$ cat src/rtl/edge_event_arbiter_pkg.sv
// edge_event_pkg: shared event type, direction codes and output-stage states for edge_event_arbiter.
package edge_event_pkg;
  localparam int EVT_CH_W = 4;
  localparam int EVT_TS_W = 32;
  localparam logic DIR_RISE = 1'b1;
  localparam logic DIR_FALL = 1'b0;
  typedef struct packed {
    logic [EVT_CH_W-1:0] ch;
    logic                dir;
    logic [EVT_TS_W-1:0] ts;
  } evt_t;
  typedef enum logic {ST_IDLE, ST_HOLD} out_st_t;
endpackage

$ cat src/rtl/edge_event_arbiter_if.sv
// edge_event_arbiter_if: monitored lines, enables, event valid/ready stream and overflow flags.
interface edge_event_arbiter_if #(
  parameter int N_CH = 4,
  parameter int TS_W = 16
);
  localparam int CH_W = $clog2(N_CH);
  logic [N_CH-1:0] a;
  logic [N_CH-1:0] ch_en;
  logic            evt_valid;
  logic            evt_ready;
  logic [CH_W-1:0] evt_ch;
  logic            evt_dir;
  logic [TS_W-1:0] evt_ts;
  logic [N_CH-1:0] ovf;
  logic [N_CH-1:0] ovf_clr;
  modport master (
    output a, ch_en, evt_ready, ovf_clr,
    input  evt_valid, evt_ch, evt_dir, evt_ts, ovf
  );
  modport slave (
    input  a, ch_en, evt_ready, ovf_clr,
    output evt_valid, evt_ch, evt_dir, evt_ts, ovf
  );
endinterface

$ cat src/rtl/edge_event_arbiter_rr_arbiter.sv
// rr_arbiter: combinational round-robin pick among req, searching upward from ptr with wrap.
module rr_arbiter #(
  parameter  int N = 4,
  localparam int W = $clog2(N)
) (
  input  logic [N-1:0] req,
  input  logic [W-1:0] ptr,
  output logic [N-1:0] gnt_onehot,
  output logic [W-1:0] gnt_idx,
  output logic         any_req
);
  always_comb begin
    any_req = |req;
    gnt_idx = '0;
    // scan farthest offset first so the closest requester to ptr overwrites last
    for (int k = N - 1; k >= 0; k--)
      if (req[(int'(ptr) + k) % N]) gnt_idx = W'((int'(ptr) + k) % N);
    gnt_onehot = any_req ? (N'(1) << gnt_idx) : '0;
  end
endmodule

$ cat src/rtl/edge_event_arbiter.sv
// edge_event_arbiter: per-channel edge detect into timestamped pending slots, round-robin onto one valid/ready stream.
// Define EDGE_EVENT_ARBITER_SYNC2_EN to insert a 2-flop synchronizer on each input line.
module edge_event_arbiter
  import edge_event_pkg::*;
#(
  parameter int N_CH = 4,
  parameter int TS_W = 16
) (
  input logic clk,
  input logic rst_n,
  edge_event_arbiter_if.slave bus
);
  localparam int CH_W = $clog2(N_CH);
  logic [N_CH-1:0] w_a, w_rise, w_fall, w_edge, w_gnt_oh, w_gnt, w_ovf_set;
  logic [CH_W-1:0] w_gnt_idx;
  logic            w_any, w_load;
  logic [N_CH-1:0] r_a_dly, r_pend_v, r_pend_dir, r_ovf;
  logic [TS_W-1:0] r_ts;
  logic [TS_W-1:0] r_pend_ts [N_CH];
  logic [CH_W-1:0] r_rr_ptr, r_evt_ch;
  logic            r_evt_valid, r_evt_dir;
  logic [TS_W-1:0] r_evt_ts;
  out_st_t         r_state;
`ifdef EDGE_EVENT_ARBITER_SYNC2_EN
  logic [N_CH-1:0] r_sync1, r_sync2;
  always_ff @(posedge clk or posedge rst_n)
    if (rst_n) {r_sync2, r_sync1} <= '0;
    else {r_sync2, r_sync1} <= {r_sync1, bus.a};
  assign w_a = r_sync2;
`else
  assign w_a = bus.a;
`endif
  assign w_rise = ~r_a_dly & w_a;
  assign w_fall = r_a_dly & ~w_a;
  assign w_edge = (w_rise | w_fall) & bus.ch_en;
  rr_arbiter #(.N(N_CH)) u_rr (
    .req       (r_pend_v),
    .ptr       (r_rr_ptr),
    .gnt_onehot(w_gnt_oh),
    .gnt_idx   (w_gnt_idx),
    .any_req   (w_any)
  );
  assign w_load    = w_any & ((r_state == ST_IDLE) | bus.evt_ready);
  assign w_gnt     = w_load ? w_gnt_oh : '0;
  // a slot being granted this cycle frees up for a same-cycle edge, so that edge is not an overflow
  assign w_ovf_set = w_edge & r_pend_v & ~w_gnt;
  always_ff @(posedge clk or posedge rst_n)
    if (rst_n) begin
      r_ts       <= '0;
      r_a_dly    <= '0;
      r_pend_v   <= '0;
      r_pend_dir <= '0;
      r_ovf      <= '0;
      for (int i = 0; i < N_CH; i++) r_pend_ts[i] <= '0;
    end else begin
      r_ts    <= r_ts + TS_W'(1);
      r_a_dly <= w_a;
      r_ovf   <= (r_ovf & ~bus.ovf_clr) | w_ovf_set;
      for (int i = 0; i < N_CH; i++)
        if (w_edge[i] & ~w_ovf_set[i]) begin
          r_pend_v[i]   <= 1'b1;
          r_pend_dir[i] <= w_rise[i] ? DIR_RISE : DIR_FALL;
          r_pend_ts[i]  <= r_ts;
        end else if (w_gnt[i]) r_pend_v[i] <= 1'b0;
    end
  always_ff @(posedge clk or posedge rst_n)
    if (rst_n) begin
      r_state     <= ST_IDLE;
      r_evt_valid <= 1'b0;
      r_evt_ch    <= '0;
      r_evt_dir   <= 1'b0;
      r_evt_ts    <= '0;
      r_rr_ptr    <= '0;
    end else begin
      r_state     <= w_load ? ST_HOLD : (bus.evt_ready ? ST_IDLE : r_state);
      r_evt_valid <= w_load ? 1'b1 : (bus.evt_ready ? 1'b0 : r_evt_valid);
      if (w_load) begin
        r_evt_ch  <= w_gnt_idx;
        r_evt_dir <= r_pend_dir[w_gnt_idx];
        r_evt_ts  <= r_pend_ts[w_gnt_idx];
        r_rr_ptr  <= (w_gnt_idx == CH_W'(N_CH - 1)) ? '0 : w_gnt_idx + CH_W'(1);
      end
    end
  assign bus.evt_valid = r_evt_valid;
  assign bus.evt_ch    = r_evt_ch;
  assign bus.evt_dir   = r_evt_dir;
  assign bus.evt_ts    = r_evt_ts;
  assign bus.ovf       = r_ovf;
endmodule

$ cat src/flat_wrapper.sv
// flat-port wrapper written by rule: the top's interface ports become plain ports
module edge_event_arbiter_flat import edge_event_pkg::*;
#(
  parameter int N_CH = 4,
  parameter int TS_W = 16
)
  (clk, rst_n, bus_a, bus_ch_en, bus_evt_ready, bus_ovf_clr, bus_evt_valid, bus_evt_ch, bus_evt_dir, bus_evt_ts, bus_ovf);
  edge_event_arbiter_if #(.N_CH(N_CH), .TS_W(TS_W)) bus_i ();
  input logic clk;
  input logic rst_n;
  input wire logic [$bits(bus_i.a)-1:0] bus_a;
  input wire logic [$bits(bus_i.ch_en)-1:0] bus_ch_en;
  input wire logic [$bits(bus_i.evt_ready)-1:0] bus_evt_ready;
  input wire logic [$bits(bus_i.ovf_clr)-1:0] bus_ovf_clr;
  output wire logic [$bits(bus_i.evt_valid)-1:0] bus_evt_valid;
  output wire logic [$bits(bus_i.evt_ch)-1:0] bus_evt_ch;
  output wire logic [$bits(bus_i.evt_dir)-1:0] bus_evt_dir;
  output wire logic [$bits(bus_i.evt_ts)-1:0] bus_evt_ts;
  output wire logic [$bits(bus_i.ovf)-1:0] bus_ovf;
  assign bus_i.a = bus_a;
  assign bus_i.ch_en = bus_ch_en;
  assign bus_i.evt_ready = bus_evt_ready;
  assign bus_i.ovf_clr = bus_ovf_clr;
  assign bus_evt_valid = bus_i.evt_valid;
  assign bus_evt_ch = bus_i.evt_ch;
  assign bus_evt_dir = bus_i.evt_dir;
  assign bus_evt_ts = bus_i.evt_ts;
  assign bus_ovf = bus_i.ovf;
  edge_event_arbiter #(.N_CH(N_CH), .TS_W(TS_W)) u_core (.clk(clk), .rst_n(rst_n), .bus(bus_i));
endmodule
$ cat config.mk
export PLATFORM = asap7
export DESIGN_NAME = edge_event_arbiter_flat
export DESIGN_NICKNAME = d
export VERILOG_FILES = /design/src/rtl/edge_event_arbiter_pkg.sv /design/src/rtl/edge_event_arbiter_if.sv /design/src/rtl/edge_event_arbiter_rr_arbiter.sv /design/src/rtl/edge_event_arbiter.sv /design/src/flat_wrapper.sv
export SDC_FILE = /design/constraint.sdc
export NUM_CORES = 1
export LEC_CHECK = 0
export BUFFER_PORTS_ARGS = -buffer_cell BUFx2_ASAP7_75t_R
export CORE_MARGIN = 1
export CORE_UTILIZATION = 61
export CORNER = BC
export DETAILED_ROUTE_END_ITERATION = 8
export MAX_ROUTING_LAYER = M5
export PLACE_DENSITY = 0.89
export SYNTH_ARGS = -nofsm -noshare
export SYNTH_HDL_FRONTEND = slang
export SYNTH_SLANG_ARGS = --single-unit
$ cat constraint.sdc
# times in ps, capacitances in fF
create_clock -name clk -period 310 [get_ports clk]
set_input_delay 31 -clock clk [delete_from_list [all_inputs] [get_ports clk]]
set_output_delay 31 -clock clk [all_outputs]
set_load 5 [all_outputs]
$ cat asap7_excerpts/config.mk
# Excerpt of asap7/config.mk
# The design's config.mk overrides what is set with ?=.
export DONT_USE_CELLS          = *x1p*_ASAP7* *xp*_ASAP7*
export DONT_USE_CELLS          += SDF* ICG*
export MIN_ROUTING_LAYER       ?= M2
export MIN_CLK_ROUTING_LAYER   ?= M4
export MAX_ROUTING_LAYER       ?= M7
$ cat asap7_excerpts/tech.lef
# Excerpt of asap7/lef/asap7_tech_1x_201209.lef
LAYER M2
  TYPE ROUTING ;
  DIRECTION HORIZONTAL ;
  WIDTH 0.018 ;
  PITCH 0.045 0.036 ;
END M2
LAYER M3
  TYPE ROUTING ;
  DIRECTION VERTICAL ;
  PITCH 0.036 ;
  WIDTH 0.018 ;
END M3
LAYER M4
  TYPE ROUTING ;
  DIRECTION HORIZONTAL ;
  PITCH 0.048 ;
  WIDTH 0.024 ;
END M4
LAYER M5
  TYPE ROUTING ;
  DIRECTION VERTICAL ;
  PITCH 0.048 ;
  WIDTH 0.024 ;
END M5
LAYER M6
  TYPE ROUTING ;
  DIRECTION HORIZONTAL ;
  PITCH 0.064 ;
  WIDTH 0.032 ;
END M6
LAYER M7
  TYPE ROUTING ;
  DIRECTION VERTICAL ;
  PITCH 0.064 ;
  WIDTH 0.032 ;
  TYPE ROUTING ;
  DIRECTION VERTICAL ;
END M7
# Excerpt of asap7/lef/asap7sc7p5t_28_R_1x_220121a.lef
SITE asap7sc7p5t
  CLASS CORE ;
  SIZE 0.054 BY 0.270 ;
END asap7sc7p5t
$ cat asap7_excerpts/setRC.tcl
# Excerpt of asap7/setRC.tcl
# kohm/um and fF/um, for estimates until the routed wires are extracted.
set_layer_rc -layer M2 -resistance 4.62311E-02 -capacitance 1.84542E-01
set_layer_rc -layer M3 -resistance 3.63251E-02 -capacitance 1.53955E-01
set_layer_rc -layer M4 -resistance 2.03083E-02 -capacitance 1.89434E-01
set_layer_rc -layer M5 -resistance 1.93005E-02 -capacitance 1.71593E-01
set_layer_rc -layer M6 -resistance 1.18619E-02 -capacitance 1.76146E-01
set_layer_rc -layer M7 -resistance 1.25311E-02 -capacitance 1.47030E-01
set_wire_rc -signal -resistance 3.23151E-02 -capacitance 1.73323E-01
set_wire_rc -clock -resistance 5.13971E-02 -capacitance 1.44549E-01
$ cat asap7_excerpts/cells.lib
/* Parts of the Liberty data used for synthesis and timing (excerpt, values as in the source). It
   holds, for a selection of cell families, the type with the most instances after synthesis (run
   1). Some cells of the worst setup path after synthesis (run 1) are included. Some of that path's
   arcs have their delay table, with only the index points near the path's slews and loads. Of an
   arc's conditions, only those that set its delay on the path are kept. The other tables are
   samples, cut to their first index points. All files have the units and conditions of the first.
   Other cells, attributes and tables are omitted. */
/* asap7/lib/NLDM/asap7sc7p5t_AO_RVT_FF_nldm_211120.lib.gz */
library (asap7sc7p5t_AO_RVT_FF_nldm_211120) {
  delay_model : table_lookup;
  capacitive_load_unit (1,ff);
  leakage_power_unit : "1pW";
  time_unit : "1ps";
  voltage_unit : "1V";
  nom_temperature : 0;
  nom_voltage : 0.77;
  operating_conditions (PVT_0P77V_0C) {
    process : 1;
    temperature : 0;
    voltage : 0.77;
  }
  power_lut_template (power_template_7x7_x1) {
    variable_1 : input_transition_time;
    variable_2 : total_output_net_capacitance;
  }
  cell (AOI21x1_ASAP7_75t_R) {
    area : 0.11664;
    leakage_power () {
      value : 80.7926;
    }
    pin (Y) {
      direction : output;
      function : "(!A1 * !B) + (!A2 * !B)";
      max_capacitance : 23.04;
      internal_power () {
        related_pin : "B";
        when : "(!A1 * !A2)";
        rise_power (power_template_7x7_x1) {
          index_1 ("5, 10, 20");
          index_2 ("0.36, 0.72");
          values ( \
            "0.3248, 0.329582", \
            "0.319334, 0.321987", \
            "0.323579, 0.324528" \
          );
        }
      }
    }
    pin (A1) {
      direction : input;
      capacitance : 1.23979;
      rise_capacitance : 1.22328;
      fall_capacitance : 1.23979;
    }
    pin (A2) {
      direction : input;
      capacitance : 1.08977;
      rise_capacitance : 1.08884;
      fall_capacitance : 1.08977;
    }
    pin (B) {
      direction : input;
      capacitance : 1.24162;
      rise_capacitance : 1.24162;
      fall_capacitance : 1.23913;
    }
  }
}
/* asap7/lib/NLDM/asap7sc7p5t_INVBUF_RVT_FF_nldm_220122.lib.gz */
library (asap7sc7p5t_INVBUF_RVT_FF_nldm_211120) {
  lu_table_template (delay_template_7x7_x1) {
    variable_1 : input_net_transition;
    variable_2 : total_output_net_capacitance;
  }
  cell (BUFx6f_ASAP7_75t_R) {
    area : 0.1458;
    pin (Y) {
      direction : output;
      function : "A";
      max_capacitance : 184.32;
      timing () {
        related_pin : "A";
        timing_sense : positive_unate;
        timing_type : combinational;
        cell_fall (delay_template_7x7_x1) {
          index_1 ("10, 20");
          index_2 ("2.88, 5.76, 11.52");
          values ( \
            "13.3651, 14.9841, 17.745", \
            "16.4406, 18.0847, 20.795" \
          );
        }
      }
    }
    pin (A) {
      direction : input;
      capacitance : 1.33316;
      rise_capacitance : 1.33316;
      fall_capacitance : 1.32962;
    }
  }
  cell (INVx1_ASAP7_75t_R) {
    area : 0.04374;
    leakage_power () {
      value : 32.6162;
    }
    pin (Y) {
      direction : output;
      function : "!A";
      max_capacitance : 46.08;
    }
    pin (A) {
      direction : input;
      capacitance : 0.683716;
      rise_capacitance : 0.683678;
      fall_capacitance : 0.683716;
    }
  }
}
/* asap7/lib/NLDM/asap7sc7p5t_SIMPLE_RVT_FF_nldm_211120.lib.gz */
library (asap7sc7p5t_SIMPLE_RVT_FF_nldm_250407) {
  lu_table_template (delay_template_7x7) {
    variable_1 : input_net_transition;
    variable_2 : total_output_net_capacitance;
  }
  cell (AND2x2_ASAP7_75t_R) {
    area : 0.08748;
    cell_leakage_power : 91.3895;
    leakage_power () {
      value : 91.3895;
    }
    pin (Y) {
      direction : output;
      function : "(A * B)";
      max_capacitance : 92.16;
    }
    pin (A) {
      direction : input;
      capacitance : 0.565527;
      rise_capacitance : 0.565527;
      fall_capacitance : 0.554236;
    }
    pin (B) {
      direction : input;
      capacitance : 0.577011;
      rise_capacitance : 0.576139;
      fall_capacitance : 0.577011;
    }
  }
  cell (NOR2x1_ASAP7_75t_R) {
    area : 0.08748;
    pin (Y) {
      direction : output;
      function : "(!A * !B)";
      max_capacitance : 46.08;
      timing () {
        related_pin : "B";
        timing_sense : negative_unate;
        timing_type : combinational;
        cell_rise (delay_template_7x7) {
          index_1 ("10, 20");
          index_2 ("1.44, 2.88");
          values ( \
            "9.4301, 13.2457", \
            "11.9025, 16.3684" \
          );
        }
      }
    }
    pin (A) {
      direction : input;
      capacitance : 1.08944;
      rise_capacitance : 1.05275;
      fall_capacitance : 1.08944;
    }
    pin (B) {
      direction : input;
      capacitance : 1.10419;
      rise_capacitance : 1.10419;
      fall_capacitance : 1.10223;
    }
  }
  cell (OR3x2_ASAP7_75t_R) {
    area : 0.10206;
    pin (Y) {
      direction : output;
      function : "(A) + (B) + (C)";
      max_capacitance : 92.16;
      timing () {
        related_pin : "C";
        timing_sense : positive_unate;
        timing_type : combinational;
        cell_fall (delay_template_7x7) {
          index_1 ("20, 40, 80");
          index_2 ("2.88, 5.76, 11.52");
          values ( \
            "29.9376, 34.6591, 42.5824", \
            "32.9546, 37.7433, 45.7129", \
            "37.6557, 42.5685, 50.7063" \
          );
        }
      }
    }
    pin (A) {
      direction : input;
      capacitance : 0.654571;
      rise_capacitance : 0.654571;
      fall_capacitance : 0.653536;
    }
    pin (B) {
      direction : input;
      capacitance : 0.613134;
      rise_capacitance : 0.601292;
      fall_capacitance : 0.613134;
    }
    pin (C) {
      direction : input;
      capacitance : 0.643408;
      rise_capacitance : 0.630368;
      fall_capacitance : 0.643408;
    }
  }
  cell (OR4x1_ASAP7_75t_R) {
    area : 0.10206;
    pin (Y) {
      direction : output;
      function : "(A) + (B) + (C) + (D)";
      max_capacitance : 46.08;
      timing () {
        related_pin : "D";
        timing_sense : positive_unate;
        timing_type : combinational;
        cell_fall (delay_template_7x7) {
          index_1 ("10, 20, 40");
          index_2 ("1.44, 2.88, 5.76");
          values ( \
            "29.148, 33.85, 41.7729", \
            "30.6621, 35.3639, 43.2724", \
            "33.0999, 37.8695, 45.8455" \
          );
        }
      }
    }
    pin (A) {
      direction : input;
      capacitance : 0.65693;
      rise_capacitance : 0.65693;
      fall_capacitance : 0.65538;
    }
    pin (B) {
      direction : input;
      capacitance : 0.613645;
      rise_capacitance : 0.602144;
      fall_capacitance : 0.613645;
    }
    pin (C) {
      direction : input;
      capacitance : 0.612334;
      rise_capacitance : 0.599666;
      fall_capacitance : 0.612334;
    }
    pin (D) {
      direction : input;
      capacitance : 0.630443;
      rise_capacitance : 0.61667;
      fall_capacitance : 0.630443;
    }
  }
  cell (OR5x1_ASAP7_75t_R) {
    area : 0.11664;
    pin (Y) {
      direction : output;
      function : "(A) + (B) + (C) + (D) + (E)";
      max_capacitance : 46.08;
      timing () {
        related_pin : "E";
        timing_sense : positive_unate;
        timing_type : combinational;
        cell_fall (delay_template_7x7) {
          index_1 ("20, 40");
          index_2 ("0.72, 1.44, 2.88, 5.76");
          values ( \
            "33.7983, 36.968, 42.1233, 50.6051", \
            "36.176, 39.3605, 44.5211, 53.0345" \
          );
        }
      }
    }
    pin (A) {
      direction : input;
      capacitance : 0.56734;
      rise_capacitance : 0.56734;
      fall_capacitance : 0.565436;
    }
    pin (B) {
      direction : input;
      capacitance : 0.522478;
      rise_capacitance : 0.511084;
      fall_capacitance : 0.522478;
    }
    pin (C) {
      direction : input;
      capacitance : 0.520474;
      rise_capacitance : 0.508527;
      fall_capacitance : 0.520474;
    }
    pin (D) {
      direction : input;
      capacitance : 0.52088;
      rise_capacitance : 0.508005;
      fall_capacitance : 0.52088;
    }
    pin (E) {
      direction : input;
      capacitance : 0.561649;
      rise_capacitance : 0.547954;
      fall_capacitance : 0.561649;
    }
  }
  cell (XNOR2x1_ASAP7_75t_R) {
    area : 0.17496;
    pin (Y) {
      direction : output;
      function : "(A * B) + (!A * !B)";
      max_capacitance : 46.08;
      timing () {
        related_pin : "B";
        timing_sense : positive_unate;
        timing_type : combinational;
        when : "A";
        cell_rise (delay_template_7x7) {
          index_1 ("10, 20");
          index_2 ("0.72, 1.44");
          values ( \
            "15.2475, 16.6891", \
            "16.9695, 18.4264" \
          );
        }
      }
    }
    pin (A) {
      direction : input;
      capacitance : 1.68122;
      rise_capacitance : 1.63658;
      fall_capacitance : 1.68122;
    }
    pin (B) {
      direction : input;
      capacitance : 1.69924;
      rise_capacitance : 1.68495;
      fall_capacitance : 1.69924;
    }
  }
}
/* asap7/lib/NLDM/asap7sc7p5t_SEQ_RVT_FF_nldm_220123.lib */
library (asap7sc7p5t_SEQ_RVT_FF_nldm_220123) {
  lu_table_template (delay_template_7x7) {
    variable_1 : input_net_transition;
    variable_2 : total_output_net_capacitance;
  }
  power_lut_template (passive_power_template_7x1) {
    variable_1 : input_transition_time;
  }
  cell (DFFASRHQNx1_ASAP7_75t_R) {
    area : 0.37908;
    leakage_power () {
      value : 190.671;
    }
    pin (QN) {
      direction : output;
      function : "IQN";
      max_capacitance : 46.08;
      timing () {
        related_pin : "CLK";
        timing_sense : non_unate;
        timing_type : rising_edge;
        cell_fall (delay_template_7x7) {
          index_1 ("5, 10, 20");
          index_2 ("0.72, 1.44, 2.88");
          values ( \
            "36.5224, 40.4407, 46.7566", \
            "38.0546, 41.9779, 48.2945", \
            "40.8568, 44.7739, 51.0991" \
          );
        }
      }
    }
    pin (CLK) {
      direction : input;
      capacitance : 0.503152;
      rise_capacitance : 0.503152;
      fall_capacitance : 0.502958;
      internal_power () {
        when : "(!D * !RESETN * !SETN * !QN)";
        rise_power (passive_power_template_7x1) {
          index_1 ("5, 10, 20");
          values ( \
            "0.3345, 0.32966, 0.324972" \
          );
        }
      }
    }
    pin (D) {
      direction : input;
      capacitance : 0.623429;
      rise_capacitance : 0.623429;
      fall_capacitance : 0.620511;
    }
    pin (RESETN) {
      direction : input;
      capacitance : 0.802909;
      rise_capacitance : 0.802909;
      fall_capacitance : 0.800303;
    }
    pin (SETN) {
      direction : input;
      capacitance : 1.16446;
      rise_capacitance : 1.16211;
      fall_capacitance : 1.16446;
    }
    ff (IQN,IQNN) {
      clear : "!SETN";
      clocked_on : "CLK";
      next_state : "!D";
      preset : "!RESETN";
    }
  }
}
# Use of the excerpt's cells after synthesis (run 1)
# synth_cells_by_type
lib_cell	n	total_area_um2
DFFASRHQNx1	118	44.731
AOI21x1	64	7.465
INVx1	54	2.362
AND2x2	40	3.499
NOR2x1	25	2.187
BUFx6f	3	0.437
OR5x1	2	0.233
OR4x1	2	0.204
XNOR2x1	1	0.175
OR3x2	1	0.102
types not in the excerpt (24)	214	22.745
all cells	524	84.141

# Slew, load and delay along the worst setup path after synthesis (run 1)
# No wires, ideal clock.
# synth_launch
path_type	register to register
launch_clock_arrival_ps	0.0
# synth_arcs
lib_cell	pins	edges	in_slew_ps	fanout	output_load_fF	arc_delay_ps
DFFASRHQNx1	CLK to QN	rise to fall	0.0	1	1.33	38.3
BUFx6f	A to Y	fall to fall	18.3	7	5.61	17.5
OR5x1	D to Y	fall to fall	8.5	3	2.80	39.7
OR3x2	C to Y	fall to fall	22.3	5	3.99	32.1
OR4x1	D to Y	fall to fall	17.1	4	3.36	36.2
OR5x1	E to Y	fall to fall	23.3	2	2.18	40.0
NOR2x1	B to Y	fall to rise	19.4	1	1.68	12.5
XNOR2x1	B to Y	rise to rise	17.7	1	0.62	16.4
# synth_capture
arrival_time_ps	232.7
t_required_ps	294.4
path_slack_ps	61.7

==> metrics.md, run 1 <==
| Metric | Value |
|---|---|
| Status | `completed` |
| DP HPWL | `1.158 mm` |
| Worst Path Max Fanout | `21` |
| WHS Endpoint | `u_core.r_a_dly[1]` |
| Synth async-reset ratio | `100.0%` |
| Worst R2R Start | `u_core.r_pend_v[1]` |
| Most frequent cell after synthesis | `DFFASRHQNx1` |
| Synth top cells by count | `DFFASRHQNx1 (118), AOI21x1 (64), INVx1 (54), AND2x2 (40), NAND2x1 (27)` |
| Mapped Area | `84.14 um2` |
| Max stage delay cell, worst path | `OA211x2` |
| Max Clk Rate | `3565 MHz` |
| GP Congestion | `0.6010` |
| Critical Path AT | `324 ps` |
| Leak pwr | `0.04801 uW` |
| Port Buf Inserts | `38` |
| Max Cap Violations | `0` |
| Post-route core utilization | `74.28%` |
| Number of remaining DRC errors | `0` |
| DRT antenna net count | `0` |
| Wirelength, routed | `1.702 mm` |
| R2R setup slack | `29 ps` |
| Rows | `43` |
| Total CTS buffers | `17` |
| Min Hold Slack | `3.727 ps` |
| Final number of hold-violating endpoints | `0` |
| CTS max path bufs | `2` |
| GR Util All Layers | `15.08%` |
| Worst-Margin Slew | `163.2 ps` |
| Avg Cell Area, Syn | `0.1606 um2` |
| Top post-synthesis cells by area | `DFFASRHQNx1 (53%), AOI21x1 (8.9%), AND2x2 (4.2%)` |
| WL/cell | `2.096 um` |
| Relative slew slack | `49.00%` |
| Worst-path clk slew | `10 ps` |
| Die Area | `188.9 um2` |
| Vias in the first global route | `5,402` |
| Reg2Reg Depth | `6` |
| CP endpoint kind | `flop` |
| Synth warn | `1` |
| Worst setup margin | `29.49 ps` |
| Hold path startpoint | `bus_a[1]` |
| Initial Utilization | `61.85%` |
| Setup Fix Bufs, Post-CTS | `0` |
| Post-route minimum period | `280.5 ps` |
| Min-delay worst type | `in -> reg` |
| Synth Instances | `524` |
| Setup TNS | `0 ps` |
| Vias | `5,835` |
| Area Overhead vs Synth | `20.10%` |
| Clk sinks | `118` |
| Sequential share of the synthesized area | `53.16%` |
| Worst setup SP type | `flop` |
| Core Region | `136.0 um2` |
| Pwr/cell area | `30,270 mW/mm2` |
| Htree depth | `4` |
| Clock skew | `8.353 ps` |
| Number of antenna diodes | `0` |
| Most used DFF post-synth | `DFFASRHQNx1` |
| Final nets | `730` |
| M2 WL | `516 um` |
| RSZ-0062 raised after global routing | `no` |
| Worst VDD drop | `11,810 uV` |
| Placed Area | `93.09 um2` |
| Pre-CTS WS | `48.19 ps` |
| Die Ht | `13.74 um` |
| Synth unique cells | `34` |
| Via/cell ratio | `7.186` |
| Die W | `13.74 um` |
| Drt first pass iters | `4` |
| Wire length on M4 | `214 um` |
| Final max-slew violation count | `0` |
| Critical path startpoint | `u_core.r_pend_v[1]` |
| Worst endpoint required time | `354 ps` |
| Yosys reg bits | `118` |
| Grt ovf | `0` |
| Ports | `39` |
| Routed wl M3 | `933 um` |
| Setup CP Type | `reg -> reg` |
| Fill cells | `530` |
| Starting DRT DRC Count | `160` |
| Period utilisation layout | `90.49%` |
| Crit-path max cell delay | `66 ps` |
| R2r endpoint | `u_core.r_pend_ts[46]` |
| Post-synth top area share | `53.16%` |
| Setup-failing EPs final | `0` |
| Worst-Skew Late Latency | `65 ps` |
| Design Area, Final | `101.1 um2` |
| Clock root buffer | `BUFx4` |
| First-pass GRT wire length | `2.746 mm` |
| Largest net degree at the start of global routing | `46` |
| CTS tree | `built` |
| Hold path depth | `4` |
| Synth area leader | `DFFASRHQNx1` |
| Share of cells above drive strength 1 | `31.27%` |
| Crit-path cells | `AND4x2, AO221x1, AOI211x1, OA211x2, AND2x2, AOI21x1` |
==> critical path: cells and delay by family, from the launching register on <==
kind	cells	cell delay [ps]
AND/OR/NAND/NOR	2	69
flip-flops	1	60
AO/OA/AOI/OAI	4	122
==> cell families (layout without fill, tap and decap cells) <==
group / count (synthesis) / in the layout / synth area share [%]
simple gates: 147 / 147 / 15.58
buf+inv: 89 / 174 / 6.515
flops: 118 / 118 / 53.16
other cells: 1 / 118 / 0.05198
compound gates: 155 / 155 / 22.01
xor+xnor: 14 / 14 / 2.686
==> cell usage in the layout, fill, tap and decap left out, types with 6 or more instances in the layout <==
cell	n
AND2x2	40
AND3x1	22
AO21x1	11
AOI21x1	64
BUFx10	16
BUFx2	73
BUFx3	19
BUFx8	9
DFFASRHQNx1	118
INVx1	53
NAND2x1	27
NOR2x1	25
OA211x2	19
OA21x2	25
OAI21x1	6
OAI22x1	19
OR3x1	23
TIEHIx1	118
XOR2x2	9
==> registers in the layout, summed over array words and instances (netlist names) <==
name and flops:
u_core.bus.evt_ch 2, u_core.bus.evt_dir 1, u_core.bus.evt_ts 16, u_core.bus.evt_valid 1, u_core.bus.ovf 4, u_core.r_a_dly 4
u_core.r_pend_dir 4, u_core.r_pend_ts 64, u_core.r_pend_v 4, u_core.r_rr_ptr 2, u_core.r_ts 16
==> layout make-up <==
cell class / count / area, um2 / share of cell area, %
timing repair buffer: 90 / 6.838 / 6.767
clock buffer: 30 / 5.555 / 5.497
tap: 86 / 2.508 / 2.482
inverter: 54 / 2.377 / 2.352
sequential: 118 / 44.73 / 44.26
multi-input combinational: 316 / 33.88 / 33.53
tie: 118 / 5.161 / 5.107
==> report_power, final <==
part,switching [uW],internal [uW]
sequential,214,910
clock,222,487
combinational,687,540
total,1120,1940
==> per-layer routing <==
layer	global-route usage (%)	share of wire, %
M5	2.889	2.2
M6	-	0
M2	24.45	30
M4	3.663	13
M7	-	0
M3	25.28	55
==> timing repair <==
item,4_1_cts,5_1_grt
gates resized for setup,0,0
hold buffers,31,2
hold endpoints to repair,16,3
==> per-stage QoR <==
step / total power (uW) / instances
2_1_floorplan: 2170 / 641
3_3_place_gp: 2298 / 749
3_5_place_dp: 2327 / 749
4_1_cts: 3044 / 810
5_1_grt: 3140 / 812
6_report: 3059 / 812
==> worst max path at each step <==
stage | endpoint | slack (ps) | depth (start not counted)
after floorplan | u_core.bus.evt_ch[0] | 60 | 1
after detailed placement | u_core.r_pend_ts[40] | 48 | 6
final | u_core.r_pend_ts[46] | 29 | 6
after global routing | u_core.r_pend_ts[46] | 27 | 6
after CTS | u_core.r_pend_ts[39] | 42 | 6
after global placement | u_core.r_pend_ts[39] | 53 | 6
Note: power is estimated with default switching activity, not from simulation.
==> run 2: changes to the inputs <==
--- a/config.mk
+++ b/config.mk
@@ -5,13 +5,14 @@
 export SDC_FILE = /design/constraint.sdc
 export NUM_CORES = 1
 export LEC_CHECK = 0
+export ABC_AREA = 1
 export BUFFER_PORTS_ARGS = -buffer_cell BUFx2_ASAP7_75t_R
 export CORE_MARGIN = 1
-export CORE_UTILIZATION = 61
+export CORE_UTILIZATION = 62
 export CORNER = BC
 export DETAILED_ROUTE_END_ITERATION = 8
 export MAX_ROUTING_LAYER = M5
-export PLACE_DENSITY = 0.89
+export PLACE_DENSITY = 0.9
 export SYNTH_ARGS = -nofsm -noshare
 export SYNTH_HDL_FRONTEND = slang
 export SYNTH_SLANG_ARGS = --single-unit
==> constraint.sdc (replaced) <==
# times in ps, capacitances in fF
create_clock -name clk -period 310 [get_ports clk]
set_input_delay 31 -clock clk [delete_from_list [all_inputs] [get_ports clk]]
set_output_delay 31 -clock clk [all_outputs]
set_load 1 [all_outputs]
==> run 2 against run 1 <==
Compared with the run above: hold slack got worse by 2.2 ps; clock skew decreased by 4.5 ps; critical path depth increased by 7; wire length increased by 13%; die area increased by 14%; utilization about the same; via count increased by 11%; first-iteration DRC count increased by 29%; critical endpoint is now u_core.r_pend_ts[16]; highest routed layer unchanged.
==> metrics.md, run 2 <==
| Metric | Value |
|---|---|
| Status | `completed` |
| Worst endpoint required time | `356 ps (+2 ps)` |
| Synth warn | `1 (unchanged)` |
| Register Area | `44.73 um2 (unchanged)` |
| Die Area | `215.4 um2 (+14%)` |
| R2R setup slack | `9 ps (-20 ps)` |
| Rows | `46 (+7.0%)` |
| Final nets | `874 (+20%)` |
| Number of antenna diodes | `0 (unchanged)` |
| Max stage delay cell, worst path | `DFFASRHQNx1` |
| Vias in the first global route | `6,215 (+15%)` |
| CTS max path bufs | `2 (unchanged)` |
| Initial Utilization | `63.51% (+1.7 points)` |
| Max Clk Rate | `3324 MHz (-6.8%)` |
| DRT antenna net count | `0 (unchanged)` |
| Most frequent cell after synthesis | `DFFASRHQNx1` |
| CTS tree | `built` |
| Worst Path Max Fanout | `22 (+4.8%)` |
| CTS resizes | `0 (unchanged)` |
| Reg2Reg Depth | `13 (+7)` |
| Min-delay worst type | `in -> async` |
| Yosys reg bits | `118 (unchanged)` |
| Most flop-heavy register | `u_core.r_pend_ts` |
| CP endpoint kind | `flop` |
| Final number of hold-violating endpoints | `0 (unchanged)` |
| GR Util All Layers | `15.14% (+0.057 points)` |
| Relative slew slack | `43.68% (-5.3 points)` |
| Htree depth | `4 (unchanged)` |
| Post-route core utilization | `74.30% (about the same)` |
| WL/cell | `2.003 um (-4.4%)` |
| GP Congestion | `0.6354 (+5.7%)` |
| Worst R2R Start | `u_core.r_rr_ptr[0]` |
| Total CTS buffers | `17 (unchanged)` |
| Final max-slew violation count | `0 (unchanged)` |
| Setup CP Type | `reg -> reg` |
| Max Cap Violations | `0 (unchanged)` |
| Port Buf Inserts | `38 (unchanged)` |
| Fill cells | `622 (+17%)` |
| Post-synth top area share | `44.88% (-8.3 points)` |
| Setup-failing EPs final | `0 (unchanged)` |
| Sequential share of the synthesized area | `44.88% (-8.3 points)` |
| Number of remaining DRC errors | `0 (unchanged)` |
| Synth area leader | `DFFASRHQNx1` |
| Synth unique cells | `27 (-21%)` |
| Share of cells above drive strength 1 | `18.92% (-12 points)` |
| Worst setup SP type | `flop` |
| Synth async-reset ratio | `100.0% (unchanged)` |
| Vias | `6,506 (+11%)` |
| Clock skew | `3.872 ps (-4.481 ps)` |
| Drt first pass iters | `4 (unchanged)` |
| Starting DRT DRC Count | `207 (+29%)` |
| Crit-path max cell delay | `42 ps (-24 ps)` |
| Worst-Skew Late Latency | `62 ps (-3 ps)` |
| Via/cell ratio | `6.749 (-6.1%)` |
| Area Overhead vs Synth | `17.00%` |
| Design Area, Final | `116.6 um2 (+15%)` |
| Largest net degree at the start of global routing | `39 (-15%)` |
| Setup TNS | `0 ps (unchanged)` |
| Die Ht | `14.68 um (+6.8%)` |
| Wirelength, routed | `1.931 mm (+13%)` |
| Synth top cells by count | `DFFASRHQNx1 (118), INVx1 (112), OAI21x1 (99), NOR2x1 (68), NAND3x1 (53)` |
| Synth Instances | `668 (+27%)` |
| Period utilisation layout | `97.06% (+6.6 points)` |
| Pwr/cell area | `24,930 mW/mm2 (-18%)` |
| Worst-path clk slew | `11 ps (about the same)` |
| Avg Cell Area, Syn | `0.1492 um2 (-7.1%)` |
| Clock root buffer | `BUFx4` |
| Max FFs per register | `64 (unchanged)` |
| Worst-Margin Slew | `180.2 ps (+17.02 ps)` |
| RSZ-0062 raised after global routing | `no` |
| Multi-input logic area | `46.60 um2 (+38%)` |
| Core Region | `156.9 um2 (+15%)` |
| Most used cell, CP | `NOR2x1` |
| Grt ovf | `0 (unchanged)` |
| Post-route minimum period | `300.9 ps (+20.37 ps)` |
| DP HPWL | `1.358 mm (+17%)` |
| R2r endpoint | `u_core.r_pend_ts[16]` |
| Placed Area | `109.2 um2 (+17%)` |
| Top post-synthesis cells by area | `DFFASRHQNx1 (45%), OAI21x1 (12%), NAND3x1 (8.5%)` |
| Clk sinks | `118 (unchanged)` |
| Leak pwr | `0.05267 uW (+9.7%)` |
| Most frequent cells in the layout | `DFFASRHQNx1 (118), TIEHIx1 (118), INVx1 (111)` |
| Die W | `14.68 um (+6.8%)` |
| Worst VDD drop | `17,050 uV (+44%)` |
| Most used DFF post-synth | `DFFASRHQNx1` |
| Ports | `39 (unchanged)` |
| Crit-path cells | `BUFx6f, INVx3, NOR2x1, NOR2x1, NOR2x1, NOR2x1, NAND2x1, NOR2x1, OAI21x1, OAI21x1, BUFx3, AO21x1, NAND2x1` |
| First-pass GRT wire length | `3.131 mm (+14%)` |
| Mapped Area | `99.67 um2 (+18%)` |
| Critical Path AT | `347 ps (+23 ps)` |
==> run 2: kinds of logic after synthesis <==
logic type      Yosys count  synth area share (%)
compound gates          155                 17.54
simple gates            228                 26.78
flops                   118                 44.88
buf+inv                 151                 8.324
other cells               1               0.04389
xor+xnor                 15                 2.428
==> run 2: report_power, final <==
group	internal, uW	switching (uW)	total (uW)
registers	586	94.1	680
clock network	408	254	663
logic	451	1110	1560
==> run 2: final cells by class <==
type | instances | share of cell area [%]
Tap cell | 92 | 2.301
Inverter | 114 | 4.339
Multi-Input combinational cell | 398 | 39.96
Tie cell | 118 | 4.426
Sequential cell | 118 | 38.36
Clock inverter | 10 | 0.7002
Timing Repair Buffer | 92 | 6.177
Clock buffer | 22 | 3.738
==> run 2: worst max-delay path by stage <==
stage                                   from                   end  slack [ps]
after floorplan           u_core.r_pend_v[3]  u_core.r_pend_ts[34]          20
after global placement    u_core.r_rr_ptr[0]  u_core.r_pend_ts[17]          24
after detailed placement  u_core.r_rr_ptr[0]  u_core.r_pend_ts[17]          16
final                     u_core.r_rr_ptr[0]  u_core.r_pend_ts[16]           9
after global routing      u_core.r_rr_ptr[0]  u_core.r_pend_ts[23]           1
after CTS                 u_core.r_rr_ptr[0]  u_core.r_pend_ts[18]          12
==> run 2: critical path, delay by kind of cell (launching register included) <==
kind	cells	cell delay, ps
buffers and inverters	3	69
flip-flops	1	42
AND/OR/NAND/NOR	7	92
AO/OA/AOI/OAI	3	69
==> run 2: metrics by stage <==
stage	std cells	worst slack (ps)	total power, uW	hold WS [ps]
global placement	902	23.54	2166	33.95
CTS	962	11.96	2878	1.271
detailed placement	902	15.71	2199	34.01
floorplan	785	20.01	1990	21.03
global route	964	1.212	2988	0.2530
finish	964	9.117	2907	1.553
==> run 2: timing repair <==
item,in CTS,in global routing
setup buffers,0,2
hold buffers,28,0
endpoints found under the hold margin,40,0
endpoints found under the setup margin,0,5
==> run 2: metal layers <==
metal | GRT usage, % | vias up | wire (um)
M1 | - | 2379 | -
M2 | 24.23 | 3617 | 591
M3 | 25.66 | 466 | 1074
M4 | 3.313 | 44 | 223
M5 | 3.181 | 0 | 41
M6 | - | 0 | 0
M7 | - | - | 0
==> run 3: changes to the inputs <==
--- a/config.mk
+++ b/config.mk
@@ -7,12 +7,14 @@
 export LEC_CHECK = 0
 export ABC_AREA = 1
 export BUFFER_PORTS_ARGS = -buffer_cell BUFx2_ASAP7_75t_R
+export CELL_PAD_IN_SITES_DETAIL_PLACEMENT = 1
+export CELL_PAD_IN_SITES_GLOBAL_PLACEMENT = 1
 export CORE_MARGIN = 1
-export CORE_UTILIZATION = 62
+export CORE_UTILIZATION = 51
 export CORNER = BC
 export DETAILED_ROUTE_END_ITERATION = 8
 export MAX_ROUTING_LAYER = M5
-export PLACE_DENSITY = 0.9
+export PLACE_DENSITY = 0.89
 export SYNTH_ARGS = -nofsm -noshare
 export SYNTH_HDL_FRONTEND = slang
 export SYNTH_SLANG_ARGS = --single-unit
==> run 3 against run 2 <==
Compared with the run above: largest power group unchanged; largest cell class unchanged; flip-flop and latch count unchanged; clock-buffer cell count increased by 7; combinational power up 3%; setup slack worse by 0.47 ps; register-to-register slack about the same; power grew 4.1%; sequential share of layout area down 0.37 points; utilization down 13 points; wire length up 17%; die area increased by 19%; first-iteration DRC count is 43% lower; clock skew shrank 0.057 ps.
==> metrics.md, run 3 (same netlist as run 2, synthesis figures left out) <==
| Metric | Value |
|---|---|
| Status | `completed` |
| Post-route minimum period | `301.3 ps (+0.4656 ps)` |
| Vias | `6,654 (+2.3%)` |
| CTS tree | `built` |
| Worst endpoint required time | `356 ps (about the same)` |
| Most flop-heavy register | `u_core.r_pend_ts` |
| Via/cell ratio | `6.825 (+1.1%)` |
| Post-route core utilization | `61.38% (-13 points)` |
| Int Power | `1542 uW (+6.7%)` |
| DRT antenna net count | `0 (unchanged)` |
| Wirelength, routed | `2.256 mm (+17%)` |
| Total CTS buffers | `17 (unchanged)` |
| Worst-Margin Slew | `156.2 ps (-24.03 ps)` |
| Drt first pass iters | `3 (-1)` |
| Crit-path cells | `BUFx6f, INVx3, NAND2x1, NAND2x1, NOR2x1, NOR2x1, NOR2x1, INVx1, OAI21x1, BUFx3, BUFx3, NOR3x1, NOR2x1, NAND3x1` |
| CP endpoint kind | `flop` |
| WL/cell | `2.314 um (+16%)` |
| Most used cell, CP | `NOR2x1` |
| Die Area | `255.3 um2 (+19%)` |
| Pwr/cell area | `25,710 mW/mm2 (+3.1%)` |
| Max stage delay cell, worst path | `DFFASRHQNx1` |
| Setup-failing EPs final | `0 (unchanged)` |
| Grt ovf | `0 (unchanged)` |
| Fill cells | `1,351 (+120%)` |
| Final number of hold-violating endpoints | `0 (unchanged)` |
| Comb pwr share | `52.8% (-1.0 points)` |
| DP HPWL | `1.503 mm (+11%)` |
| Worst setup SP type | `flop` |
| Switching portion of total power | `49.06% (-1.2 points)` |
| Crit path buf inv count | `5 (+2)` |
| Core Region | `191.8 um2 (+22%)` |
| Most frequent cells in the layout | `DFFASRHQNx1 (118), TIEHIx1 (118), INVx1 (109)` |
| Max FFs per register | `64 (unchanged)` |
| Max Clk Rate | `3318 MHz (-0.15%)` |
| Area Overhead vs Synth | `18.14%` |
| RSZ-0062 raised after global routing | `no` |
| Number of antenna diodes | `0 (unchanged)` |
| Worst-path clk slew | `11 ps (about the same)` |
| Port Buf Inserts | `38 (unchanged)` |
| Worst-Skew Late Latency | `62 ps (about the same)` |
| Worst Path Max Fanout | `14 (-36%)` |
| Clk sinks | `118 (unchanged)` |
| Clock skew | `3.815 ps (-0.05699 ps)` |
| GR Util All Layers | `14.35% (-0.79 points)` |
| Leak pwr | `0.05368 uW (+1.9%)` |
| Kind of cell adding the most delay to the critical path | `simple AND/OR/NAND/NOR gates` |
| Setup CP Type | `reg -> reg` |
| Final max-slew violation count | `0 (unchanged)` |
| Worst VDD drop | `9846 uV (-42%)` |
| Largest net degree at the start of global routing | `38 (-2.6%)` |
| Final nets | `875 (+0.11%)` |
| Multi-input logic area | `46.60 um2 (unchanged)` |
| Rows | `51 (+11%)` |
| Setup TNS | `0 ps (unchanged)` |
| Crit-path max cell delay | `42 ps (about the same)` |
| Number of remaining DRC errors | `0 (unchanged)` |
| Register Area | `44.73 um2 (unchanged)` |
| Clk pwr share | `24.6% (+1.8 points)` |
| Starting DRT DRC Count | `118 (-43%)` |
| Max Cap Violations | `0 (unchanged)` |
| CTS max path bufs | `2 (unchanged)` |
| Design Area, Final | `117.7 um2 (+0.98%)` |
| Vias in the first global route | `6,455 (+3.9%)` |
| Clock root buffer | `BUFx4` |
| Period utilisation layout | `97.21% (+0.15 points)` |
| Seq pwr share | `22.6% (-0.8 points)` |
| Die W | `15.98 um (+8.9%)` |
| Htree depth | `4 (unchanged)` |
| Placed Area | `109.7 um2 (+0.48%)` |
| First-pass GRT wire length | `3.565 mm (+14%)` |
| Share of cells above drive strength 1 | `19.24% (+0.32 points)` |
| Net Sw Power | `1485 uW (+1.6%)` |
| Die Ht | `15.98 um (+8.9%)` |
| Initial Utilization | `51.95% (-12 points)` |
| Relative slew slack | `51.20% (+7.5 points)` |
| Critical Path AT | `348 ps (about the same)` |
| Min-delay worst type | `in -> async` |
| GP Congestion | `0.6313 (-0.65%)` |
| Ports | `39 (unchanged)` |
-- run 3: layout make-up --
type / instances / area share [%]
tie: 118 / 4.383
clock buffer: 29 / 4.730
timing repair buffer: 93 / 6.265
sequential: 118 / 37.99
clock inverter: 3 / 0.2105
multi-input combinational: 398 / 39.57
inverter: 114 / 4.321
tap: 102 / 2.526
-- run 3: routing by layer --
metal,routed length (um),global-route usage [%]
M3,1222,24.18
M7,0,-
M5,39,2.339
M6,0,-
M4,211,2.178
M2,782,24.70
-- run 3: final timing paths --
kind                                         to  slack, ps  cells after the start            startpoint
setup reg to reg           u_core.bus.evt_ts[2]          9                     14    u_core.r_rr_ptr[0]
max in group asynchronous  u_core.r_pend_ts[11]        226                      4                 rst_n
hold reg to reg            u_core.r_pend_ts[60]         38                      1  u_core.r_pend_ts[60]
min in group clk              u_core.r_a_dly[1]          6                      4              bus_a[1]
setup / recovery           u_core.bus.evt_ts[2]          9                     14    u_core.r_rr_ptr[0]
hold / removal                u_core.r_a_dly[0]          1                      3                 rst_n
-- run 3: worst reg2reg max path: stages (launching register included) --
cell	delay, ps
DFFASRHQNx1	42
BUFx6f	22
INVx3	17
NAND2x1	16
NAND2x1	13
NOR2x1	14
NOR2x1	18
NOR2x1	15
INVx1	12
OAI21x1	22
BUFx3	25
BUFx3	25
NOR3x1	20
NOR2x1	14
NAND3x1	11
-- run 3: per-stage QoR --
stage	hold WS [ps]	std cells	setup slack, ps	total power [uW]
floorplan	21.03	785	20.01	1990
global placement	33.90	914	18.07	2206
detailed placement	34.20	914	15.42	2241
CTS	1.907	974	11.37	3006
global route	1.083	975	0.08415	3116
finish	1.413	975	8.651	3027
-- run 3: repair_timing --
action | CTS | global route
setup buffers | 0 | 1
hold endpoints to repair | 38 | 0
hold buffers | 28 | 0
gates resized for setup | 0 | 3
endpoints found under the setup margin | 0 | 18
-- run 3: power groups by stage --
stage                     clock network [uW]  registers, uW  logic, uW
after floorplan                            0            674       1320
after global placement                     0            688       1520
after detailed placement                   0            691       1550
after CTS                                746            684       1580
after global routing                     767            691       1660
final                                    744            686       1600
